`src/rtl/stream_carry_adder_pkg.sv`:
```
// Shared types and sizing for the stream carry adder and its prefix network.
package stream_carry_adder_pkg;

  localparam int unsigned DEFAULT_W = 16;

  // Index width of the prefix network, which spans W+1 positions (carry-in plus W bits)
  function automatic int unsigned net_idx_w(input int unsigned n);
    return $clog2(n + 1);
  endfunction

  localparam int unsigned NET_IDX_W = net_idx_w(DEFAULT_W);

  typedef enum logic {
    CH_FIRST = 1'b0,
    CH_MID   = 1'b1
  } chain_state_t;

  typedef struct packed {
    logic first;
    logic last;
    logic sub;
  } beat_ctl_t;

endpackage

```
`src/rtl/brent_kung.sv`:
```
// Brent-Kung parallel prefix network over N+1 (generate, propagate) positions.
// carry[i] is the group generate of positions 0..i.
module brent_kung
  import stream_carry_adder_pkg::*;
#(
  parameter int unsigned N  = DEFAULT_W,
  parameter int unsigned IW = NET_IDX_W
) (
  input  logic [N:0] gen,
  input  logic [N:0] prop,
  output logic [N:0] carry
);

  localparam int unsigned M      = N + 1;
  localparam int unsigned LEVELS = $clog2(M);

  logic [N:0] gt;
  logic [N:0] pt;

  // Up-sweep builds power-of-two spans; down-sweep fills the remaining prefixes
  always_comb begin
    gt = gen;
    pt = prop;
    for (int lvl = 0; lvl < int'(LEVELS); lvl++) begin
      for (int i = (2 << lvl) - 1; i < int'(M); i += (2 << lvl)) begin
        gt[IW'(i)] = gt[IW'(i)] | (pt[IW'(i)] & gt[IW'(i - (1 << lvl))]);
        pt[IW'(i)] = pt[IW'(i)] & pt[IW'(i - (1 << lvl))];
      end
    end
    for (int lvl = int'(LEVELS) - 1; lvl >= 0; lvl--) begin
      for (int i = (3 << lvl) - 1; i < int'(M); i += (2 << lvl)) begin
        gt[IW'(i)] = gt[IW'(i)] | (pt[IW'(i)] & gt[IW'(i - (1 << lvl))]);
        pt[IW'(i)] = pt[IW'(i)] & pt[IW'(i - (1 << lvl))];
      end
    end
    carry = gt;
  end

endmodule

```
`src/rtl/stream_carry_adder.sv`:
```
// Two-stage streaming multi-word adder/subtractor; carries chain across beats
// of one operation, least-significant word first.
module stream_carry_adder
  import stream_carry_adder_pkg::*;
#(
  parameter int unsigned W = DEFAULT_W
) (
  input  logic         clk,
  input  logic         rst_n,
  input  logic         in_valid,
  output logic         in_ready,
  input  logic [W-1:0] in_a,
  input  logic [W-1:0] in_b,
  input  logic         in_first,
  input  logic         in_last,
  input  logic         in_sub,
  output logic         out_valid,
  input  logic         out_ready,
  output logic [W-1:0] out_sum,
  output logic         out_last,
  output logic         out_cout,
  output logic         out_ovf
);

  chain_state_t chain_q;
  chain_state_t chain_d;
  logic         beat_first_c;
  logic         beat_sub_c;
  logic         sub_q;
  logic [W-1:0] b_eff_c;

  logic         s2_adv_c;
  logic         s1_adv_c;
  logic         in_xfer_c;

  logic         s1_valid;
  logic [W-1:0] s1_g;
  logic [W-1:0] s1_p;
  beat_ctl_t    s1_ctl;

  logic         carry_q;
  logic         cin_c;
  logic [W:0]   c_c;

  assign s2_adv_c  = !out_valid || out_ready;
  assign s1_adv_c  = !s1_valid || s2_adv_c;
  assign in_ready  = rst_n && s1_adv_c;
  assign in_xfer_c = in_valid && in_ready;

  // Chain tracking: after a last beat (or reset) the next beat opens a new operation
  always_ff @(posedge clk) begin
    if (!rst_n) chain_q <= CH_FIRST;
    else        chain_q <= chain_d;
  end

  always_comb begin
    chain_d = chain_q;
    if (in_xfer_c) chain_d = in_last ? CH_FIRST : CH_MID;
  end

  always_comb begin
    beat_first_c = in_first;
    if (chain_q == CH_FIRST) beat_first_c = 1'b1;
    beat_sub_c = beat_first_c ? in_sub : sub_q;
  end

  always_ff @(posedge clk) begin
    if (!rst_n)                          sub_q <= 1'b0;
    else if (in_xfer_c && beat_first_c)  sub_q <= in_sub;
  end

  assign b_eff_c = beat_sub_c ? ~in_b : in_b;

  // Stage 1: per-bit generate/propagate plus beat control
  always_ff @(posedge clk) begin
    if (!rst_n) begin
      s1_valid <= 1'b0;
      s1_g     <= '0;
      s1_p     <= '0;
      s1_ctl   <= '0;
    end else if (s1_adv_c) begin
      s1_valid <= in_xfer_c;
      if (in_xfer_c) begin
        s1_g   <= in_a & b_eff_c;
        s1_p   <= in_a ^ b_eff_c;
        s1_ctl <= '{first: beat_first_c, last: in_last, sub: beat_sub_c};
      end
    end
  end

  assign cin_c = s1_ctl.first ? s1_ctl.sub : carry_q;

  brent_kung #(
    .N  (W),
    .IW (net_idx_w(W))
  ) u_bk (
    .gen   ({s1_g, cin_c}),
    .prop  ({s1_p, 1'b0}),
    .carry (c_c)
  );

  // Stage 2: result straight into the output registers; chain carry follows loads only
  always_ff @(posedge clk) begin
    if (!rst_n) begin
      out_valid <= 1'b0;
      out_sum   <= '0;
      out_last  <= 1'b0;
      out_cout  <= 1'b0;
      out_ovf   <= 1'b0;
      carry_q   <= 1'b0;
    end else if (s2_adv_c) begin
      out_valid <= s1_valid;
      if (s1_valid) begin
        out_sum  <= s1_p ^ c_c[W-1:0];
        out_last <= s1_ctl.last;
        out_cout <= s1_ctl.last & c_c[W];
        out_ovf  <= s1_ctl.last & (c_c[W] ^ c_c[W-1]);
        carry_q  <= c_c[W];
      end
    end
  end

endmodule

```
`config.mk`:
```
export PLATFORM = ihp-sg13g2
export DESIGN_NAME = stream_carry_adder
export DESIGN_NICKNAME = d
export VERILOG_FILES = /design/src/rtl/stream_carry_adder_pkg.sv /design/src/rtl/brent_kung.sv /design/src/rtl/stream_carry_adder.sv
export SDC_FILE = /design/constraint.sdc
export NUM_CORES = 1
export LEC_CHECK = 0
export BUFFER_PORTS_ARGS = -buffer_cell sg13g2_buf_2
export CORE_MARGIN = 35
export CORE_UTILIZATION = 56
export CTS_CLUSTER_SIZE = 4
export DETAILED_ROUTE_END_ITERATION = 6
export MAX_ROUTING_LAYER = Metal4
export PLACE_DENSITY = 0.81
export SLEW_MARGIN = 10
export SYNTH_ARGS = -nofsm -noshare
export SYNTH_HDL_FRONTEND = slang
export SYNTH_SLANG_ARGS = --single-unit
```
`constraint.sdc`:
```
create_clock -name clk -period 2.3 [get_ports clk]
set_input_delay 0.46 -clock clk [delete_from_list [all_inputs] [get_ports clk]]
set_output_delay 0.46 -clock clk [all_outputs]
set_load 0.01 [all_outputs]
```
# Yosys cells after proc, flatten, opt, wreduce, memory -nomap -nowiden
# Cells that the tools add are included.
[totals] output_inout_bits=21 elab_cells=98 reg_bits=59 inputBits=39
[classes] n_mux=5 n_reduce_logical=9 n_bitwise=70
[ops] cell="$and 1x1->1" n=39
[ops] cell="$xor 16x16->16" n=2
[ops] cell="$or 1x1->1" n=26
[ops] cell="$and 16x16->16" n=1
[ops] cell="$mux 16" n=1
[ops] cell="$not 16->16" n=1
[ops] cell="$mux 1" n=4
[ops] cell="$reduce_and 2->1" n=2
[ops] cell="$logic_and 1x1->1" n=3
[ops] cell="$logic_not 1->1" n=2
[ops] cell="$logic_or 1x1->1" n=2
[ops] cell="$xor 1x1->1" n=1

# Logic depth before layout (Yosys ltp)
# Gate-level depths: netlist of run 1.
[depth] ltp_word=14 ltp_mapped=8 mapped_depth_nobuf=6

# Hierarchy
# From an unflattened synthesis of run 1, not the netlist that was laid out.
[unflattened] cells_unflattened=375 hier_area_um2=6199.8
[by_module_without_submodules] module="stream_carry_adder" seq_area_each_um2=2890.3 instances=1 cells_per_inst=321 area_each_um2=5684.5
[by_module_without_submodules] module="brent_kung" seq_area_each_um2=0.0 instances=1 cells_per_inst=54 area_each_um2=515.3

# Least setup slack after synthesis of run 1
# No wires, ideal clock.
[synth_path] path_kind="input -> register" from="in in_first" to="reg s1_p[11]" setup_ns=0.122 t_arrival_ns=1.495 setup_slack_ns=0.683 stages=8 required_time_ns=2.178 cell_sequence="nand2b_1 -> mux2_1 -> buf_1 -> buf_1 -> xor2_1 -> xor2_1 -> o21ai_1 -> nor2_1"
[synth_between] elab_chain_cells=4
[synth_lines] element="start, declared" line="stream_carry_adder.sv:14" rtl="input logic in_first,"
[synth_lines] element="$mux 1" line="stream_carry_adder.sv:63" rtl="if (chain_q == CH_FIRST) beat_first_c = 1'b1;"
[synth_lines] element="$mux 1" line="stream_carry_adder.sv:64" rtl="beat_sub_c = beat_first_c ? in_sub : sub_q;"
[synth_lines] element="$mux 16" line="stream_carry_adder.sv:72" rtl="assign b_eff_c = beat_sub_c ? ~in_b : in_b;"
[synth_lines] element="$xor 16x16->16" line="stream_carry_adder.sv:85" rtl="s1_p <= in_a ^ b_eff_c;"
[synth_lines] element="end signal, assigned" line="stream_carry_adder.sv:85"
[synth_lines] element="end, declared" line="stream_carry_adder.sv:38" rtl="logic [W-1:0] s1_p;"
# No other way between the ends.
# A chain may end at the register's enable or synchronous reset.

# Worst setup path in the final report of run 1
[layout_path] from="reg s1_ctl[2] (netlist bit)" to="reg out_ovf"
[layout_between] elab_chain_cells=11
[layout_lines] element="start, declared" line="stream_carry_adder.sv:39" rtl="beat_ctl_t s1_ctl;"
[layout_lines] element="start signal, assigned" line="stream_carry_adder.sv:86" rtl="s1_ctl <= '{first: beat_first_c, last: in_last, sub: beat_sub_c};"
[layout_lines] element="$mux 1" line="stream_carry_adder.sv:91" rtl="assign cin_c = s1_ctl.first ? s1_ctl.sub : carry_q;"
[layout_lines] element="$and 1x1->1" line="brent_kung.sv:26" rtl="gt[IW'(i)] = gt[IW'(i)] | (pt[IW'(i)] & gt[IW'(i - (1 << lvl))]);"
[layout_lines] element="$or 1x1->1" line="brent_kung.sv:26"
[layout_lines] element="$and 1x1->1" line="brent_kung.sv:26"
[layout_lines] element="$or 1x1->1" line="brent_kung.sv:26"
[layout_lines] element="$and 1x1->1" line="brent_kung.sv:26"
[layout_lines] element="$or 1x1->1" line="brent_kung.sv:26"
[layout_lines] element="$and 1x1->1" line="brent_kung.sv:26"
[layout_lines] element="$or 1x1->1" line="brent_kung.sv:26"
[layout_lines] element="$xor 1x1->1" line="stream_carry_adder.sv:117" rtl="out_ovf <= s1_ctl.last & (c_c[W] ^ c_c[W-1]);"
[layout_lines] element="$and 1x1->1" line="stream_carry_adder.sv:117"
[layout_lines] element="end signal, assigned" line="stream_carry_adder.sv:117"
[layout_lines] element="end, declared" line="stream_carry_adder.sv:22" rtl="output logic out_ovf"
# No other way between the ends.

==> results.yml, run 1 <==
status:
  run_status: "finished with violations"
  violations: "max-fanout violations"
place:
  gp_congestion: 0.646
  hpwl_um: 9790
  dp_slack_ns: 0.602
  io_buffers: 59
  placed_area_mm2: 0.00697
yosys:
  syn_area_mm2: 0.00593
  yosys.cell_types.count: 29
  seq_area_frac_synth: 0.487
  yosys.area.top_type: "dfrbpq_1"
  synth_top_area_frac: 0.487
  ys_ff_latch: 59
  yosys_warnings: 1
  syn_avg_cell_area_um2: 16.0
  synthTopCellsByArea: "dfrbpq_1, xor2_1, o21ai_1"
  syn-instance-count: 370
die:
  start_util: 0.588
  dieArea_mm2: 0.0299
  die_h_um: 173
  fp.dieW_um: 173
  ios: 60
  taps: 0
  std_cell_rows: 26
  core_area_mm2: 0.0101
detailed_routing:
  top_layer_used: "Metal4"
  wl_metal2_um: 6240
  dr_wl_metal3_um: 5470
  drc: 0
  drtAntennaViolNets: 0
  wl_metal4_um: 333
  drt-pass1-iter-count: 4
  first_iter_violations: 141
  avgViaCountPerCell: 5.49
  wl_per_cell_um: 23.2
  wl_um: 12100
  vias: 2851
worst_setup_path:
  arrival_ns: 1.91
  timing.critical_path.mode_cell: "a221oi_1"
  critPathMaxFanout: 6
  crit_path_start_kind: "register"
  critPathCaptureType: "register"
  required_ns: 2.51
  cp_cell_sequence: "mux2_2 -> a221oi_1 -> a221oi_1 -> o21ai_1 -> mux2_1 -> a21o_1"
  cp_slowest_cell: "o21ai_1"
  crit_buf_inv: 0
  path_class: "reg -> reg"
  crit_family: "compound AO/OA/AOI/OAI gates"
  critPathMaxStageDelay_ns: 0.35
global_route:
  antenna_found_initial: 0
  grt_pass1_wl_um: 18800
  grt_max_degree: 17
  grt_usage: 0.0750
  first_global_vias: 2927
  overflow: 0
clock_tree:
  clk_pin_slew_ns: 0.03
  insertion_delay_ns: 0.33
  cts-root-buf: "buf_4"
  cts_resized: 0
  htreeDepth: 4
  cts_tree: "built"
  clk_path_buf_depth: 2
  cts_setup_buffers: 0
  clock_sinks: 59
  hold_buffers: 0
  numCtsBuffers: 17
timing:
  slew-limit-headroom: 0.857
  fmax_ghz: 0.588
  grt_setup_unrepaired: "false"
  worstMarginPinSlew_ns: 0.358
  min_period_ns: 1.70
  setup_violations: 0
  worst_slack_ns: 0.599
  skew_ns: 0.00618
  fin_setup_tns_ns: 0
  drv_fanout: 1
  hold_viol: 0
  slew_viol_final: 0
  fin_crit_sh: 0.740
cells_and_area:
  seqCellArea_mm2: 0.00289
  drive_above_1_share: 0.156
  most-common-layout-cells: "dfrbpq_1, tiehi, buf_2"
  n_fill_cell: 492
  multi_input_area_mm2: 0.00286
  fin_util: 0.732
  syn_to_final_growth_pct: 24.5
  antenna_cells: 0
  fin_nets: 555
  final_cell_area_mm2: 0.00739
power_and_ir_drop:
  p_leak_nw: 207
  cellPowerDensity_mw_per_mm2: 350
  finalPower_mw: 2.58
  vdd_drop_max_mv: 2.90
flow_run:
  max_cap_violations: 0
worst_hold_path:
  hold_path.class: "reg -> reg"
path summary, 6_finish.rpt:
path               from         end  slack, ns  depth (start not counted)
min          out_sum[7]  out_sum[7]       0.29                          2
max           s1_ctl[2]     out_ovf       0.60                          6
min reg2reg  out_sum[7]  out_sum[7]       0.29                          2
max reg2reg   s1_ctl[2]     out_ovf       0.60                          6
worst reg2reg max path: stages (launching register included):
cell and delay, ns:
dfrbpq_1 0.19, mux2_2 0.20, a221oi_1 0.29, a221oi_1 0.21, o21ai_1 0.35, mux2_1 0.24
a21o_1 0.11
per-layer routing:
metal	track usage	vias to the layer above
Metal1	-	1551
Metal2	0.126	1247
Metal3	0.0938	53
Metal4	0	0
Metal5	-	-
cells in the mapped netlist (all sizes together):
library cell	n
a21o	5
a21oi	25
a221oi	3
a22oi	1
and2	5
and3	4
and4	1
buf	19
dfrbpq	59
inv	7
mux2	10
nand2	40
nand2b	19
nand3	34
nand3b	1
nand4	3
nor2	27
nor2b	4
nor3	3
nor4	1
o21ai	51
or2	3
or3	1
or4	2
tiehi	1
xnor2	9
xor2	32
area by class of cell:
cell class / instances / area share
multi-input combinational: 284 / 0.387
clock inverter: 5 / 0.00368
tie: 59 / 0.0580
timing repair buffer: 88 / 0.102
inverter: 7 / 0.00516
clock buffer: 17 / 0.0531
sequential: 59 / 0.391
logic make-up after synthesis:
| group | Yosys count | synth area share |
|---|---|---|
| AND/OR/NAND/NOR | 148 | 0.214 |
| multiplexers | 10 | 0.0312 |
| AO/OA/AOI/OAI | 85 | 0.136 |
| flip-flops | 59 | 0.487 |
| XOR/XNOR | 41 | 0.100 |
| buffers and inverters | 26 | 0.0297 |
| other | 1 | 0.00122 |
power breakdown:
part           switching (mW)  internal (mW)
clock                   0.296          0.529
combinational           0.140          0.115
sequential             0.0379           1.47
sequential cells by signal, indices dropped and copies added, names as in the netlist:
name / count
out_ovf: 1
out_sum: 16
s1_g: 16
s1_valid: 1
chain_q: 1
carry_q: 1
out_last: 1
s1_p: 16
sub_q: 1
out_cout: 1
s1_ctl: 3
out_valid: 1
metrics by stage:
stage                     hold WS (ns)  instances
after global routing             0.280        519
after CTS                        0.291        519
after global placement           0.281        497
after floorplan                  0.265        428
after detailed placement         0.282        497
final                            0.288        519
Power figures use the tool's default switching activity.
==> run 2, diff against run 1 <==
Clock period 2.3 ns to 1.7 ns, I/O delays scaled along.
==> run 2 against run 1 <==
  * The run still ends with max-fanout violations unresolved
  * Die area did not move
  * Sequential share of layout area fell by 0.32 points
  * Worst setup slack got worse by 0.40 ns
  * Critical path type unchanged
==> results.yml, run 2 (synthesis gave the netlist of run 1 again) <==
timing:
  worstMarginPinSlew_ns: 0.250
  skew_ns: 0.00354
  drv_fanout: 1
  hold_viol: 0
  min_period_ns: 1.50
  fmax_ghz: 0.666
  slew-limit-headroom: 0.900
  fin_setup_tns_ns: 0
  grt_setup_unrepaired: "false"
  slew_viol_final: 0
  setup_violations: 0
  fin_crit_sh: 0.883
  worst_slack_ns: 0.199
  timing.hold.ws_ns: 0.186
die:
  core_area_mm2: 0.0101
  die_h_um: 173
  fp.dieW_um: 173
  ios: 60
  dieArea_mm2: 0.0299
  std_cell_rows: 26
  taps: 0
  start_util: 0.588
worst_hold_path:
  holdPathStages: 3
  hold_path.class: "in -> reg"
worst_setup_path:
  arrival_ns: 1.70
  cp_slowest_cell: "dfrbpq_1"
  cp_cell_sequence: "a21o_1 -> a221oi_1 -> a221oi_1 -> buf_1 -> o21ai_1 -> mux2_1 -> o21ai_1"
  critPathCaptureType: "register"
  cp-startpoint: "s1_p[1]"
  required_ns: 1.90
  critPathMaxStageDelay_ns: 0.23
  r2r_slack_ns: 0.20
  reg2reg_to: "out_sum[12]"
  path_class: "reg -> reg"
  crit_path_start_kind: "register"
  reg2regPathDepth: 7
  endpoint: "out_sum[12]"
  r2r_start: "s1_p[1]"
  critPathMaxFanout: 6
detailed_routing:
  first_iter_violations: 228
  wl_per_cell_um: 23.9
  drt-pass1-iter-count: 4
  avgViaCountPerCell: 5.46
  drc: 0
  drtAntennaViolNets: 0
  wl_um: 12500
  vias: 2861
global_route:
  grt_usage: 0.0794
  overflow: 0
  grt_max_degree: 17
  first_global_vias: 2948
  antenna_found_initial: 0
  grt_pass1_wl_um: 19600
power_and_ir_drop:
  p_seq_frac: 0.579
  p_leak_nw: 210
  p_int_mw: 2.86
  combPwrFrac: 0.100
  p_clk_frac: 0.320
  switchingPower_mw: 0.653
  cellPowerDensity_mw_per_mm2: 472
  p_sw_frac: 0.186
  vdd_drop_max_mv: 3.08
clock_tree:
  cts_tree: "built"
  cts_setup_buffers: 0
  insertion_delay_ns: 0.34
  htreeDepth: 4
  cts-root-buf: "buf_4"
  clk_pin_slew_ns: 0.03
  hold_buffers: 0
  numCtsBuffers: 17
  clk_path_buf_depth: 2
  clock_sinks: 59
  cts_resized: 0
cells_and_area:
  final_cells: 524
  fin_nets: 560
  drive_above_1_share: 0.156
  reg_top3: "out_sum: 16 flops, s1_g: 16 flops, s1_p: 16 flops"
  antenna_cells: 0
  syn_to_final_growth_pct: 25.6
  fin_util: 0.738
  most-common-layout-cells: "dfrbpq_1, tiehi, buf_2"
flow_run:
  max_cap_violations: 0
place:
  io_buffers: 59
  gp_congestion: 0.645
  place_inst: 502
  hpwl_um: 10200
  dp_slack_ns: 0.200
status:
  run_status: "finished with violations"
  violations: "max-fanout violations"
==> run 2: changes by cell type in the layout (fill, tap and decap cells not counted), sizes merged <==
cell / change
buf: +5
==> run 2: how the worst min path moves through the flow <==
stage	from	end
after floorplan	s1_g[7]	s1_g[7]
after global placement	s1_g[7]	s1_g[7]
after detailed placement	out_sum[7]	out_sum[7]
after CTS	in_a[13]	s1_g[13]
after global routing	in_a[8]	s1_g[8]
final	in_a[13]	s1_g[13]
==> run 2: power groups by stage <==
| stage | logic (mW) | registers [mW] | clock network [mW] |
|---|---|---|---|
| floorplan | 0.227 | 2.04 | 0 |
| global placement | 0.339 | 2.05 | 0 |
| detailed placement | 0.349 | 2.05 | 0 |
| CTS | 0.351 | 2.04 | 1.14 |
| global route | 0.393 | 2.04 | 1.20 |
| finish | 0.352 | 2.04 | 1.13 |
==> run 2: per-layer routing <==
layer,up-vias,global-route usage,wire [um]
Metal4,0,0,389
Metal3,96,0.0908,5460
Metal2,1207,0.144,6670
Metal5,-,-,0
Metal1,1558,-,-
==> run 2: metrics by stage <==
step / cell area, um2 / total power [mW]
2_1_floorplan: 6350 / 2.27
3_3_place_gp: 7030 / 2.39
3_5_place_dp: 7030 / 2.40
4_1_cts: 7450 / 3.53
5_1_grt: 7450 / 3.64
6_report: 7450 / 3.51
==> run 2: final cells by class <==
type	count	area (um2)
clock buffer	17	392
inverter	7	38.1
timing repair buffer	93	815
sequential	59	2890
clock inverter	5	27.2
fill	465	2650
multi-input combinational	284	2860
tie	59	428
==> run 2: worst max-delay path: cells and delay by family, from the launching register on <==
family | cells | cell delay (ns)
muxes | 1 | 0.20
DFF | 1 | 0.23
buffers and inverters | 1 | 0.16
AOI/OAI and AO/OA | 5 | 0.78
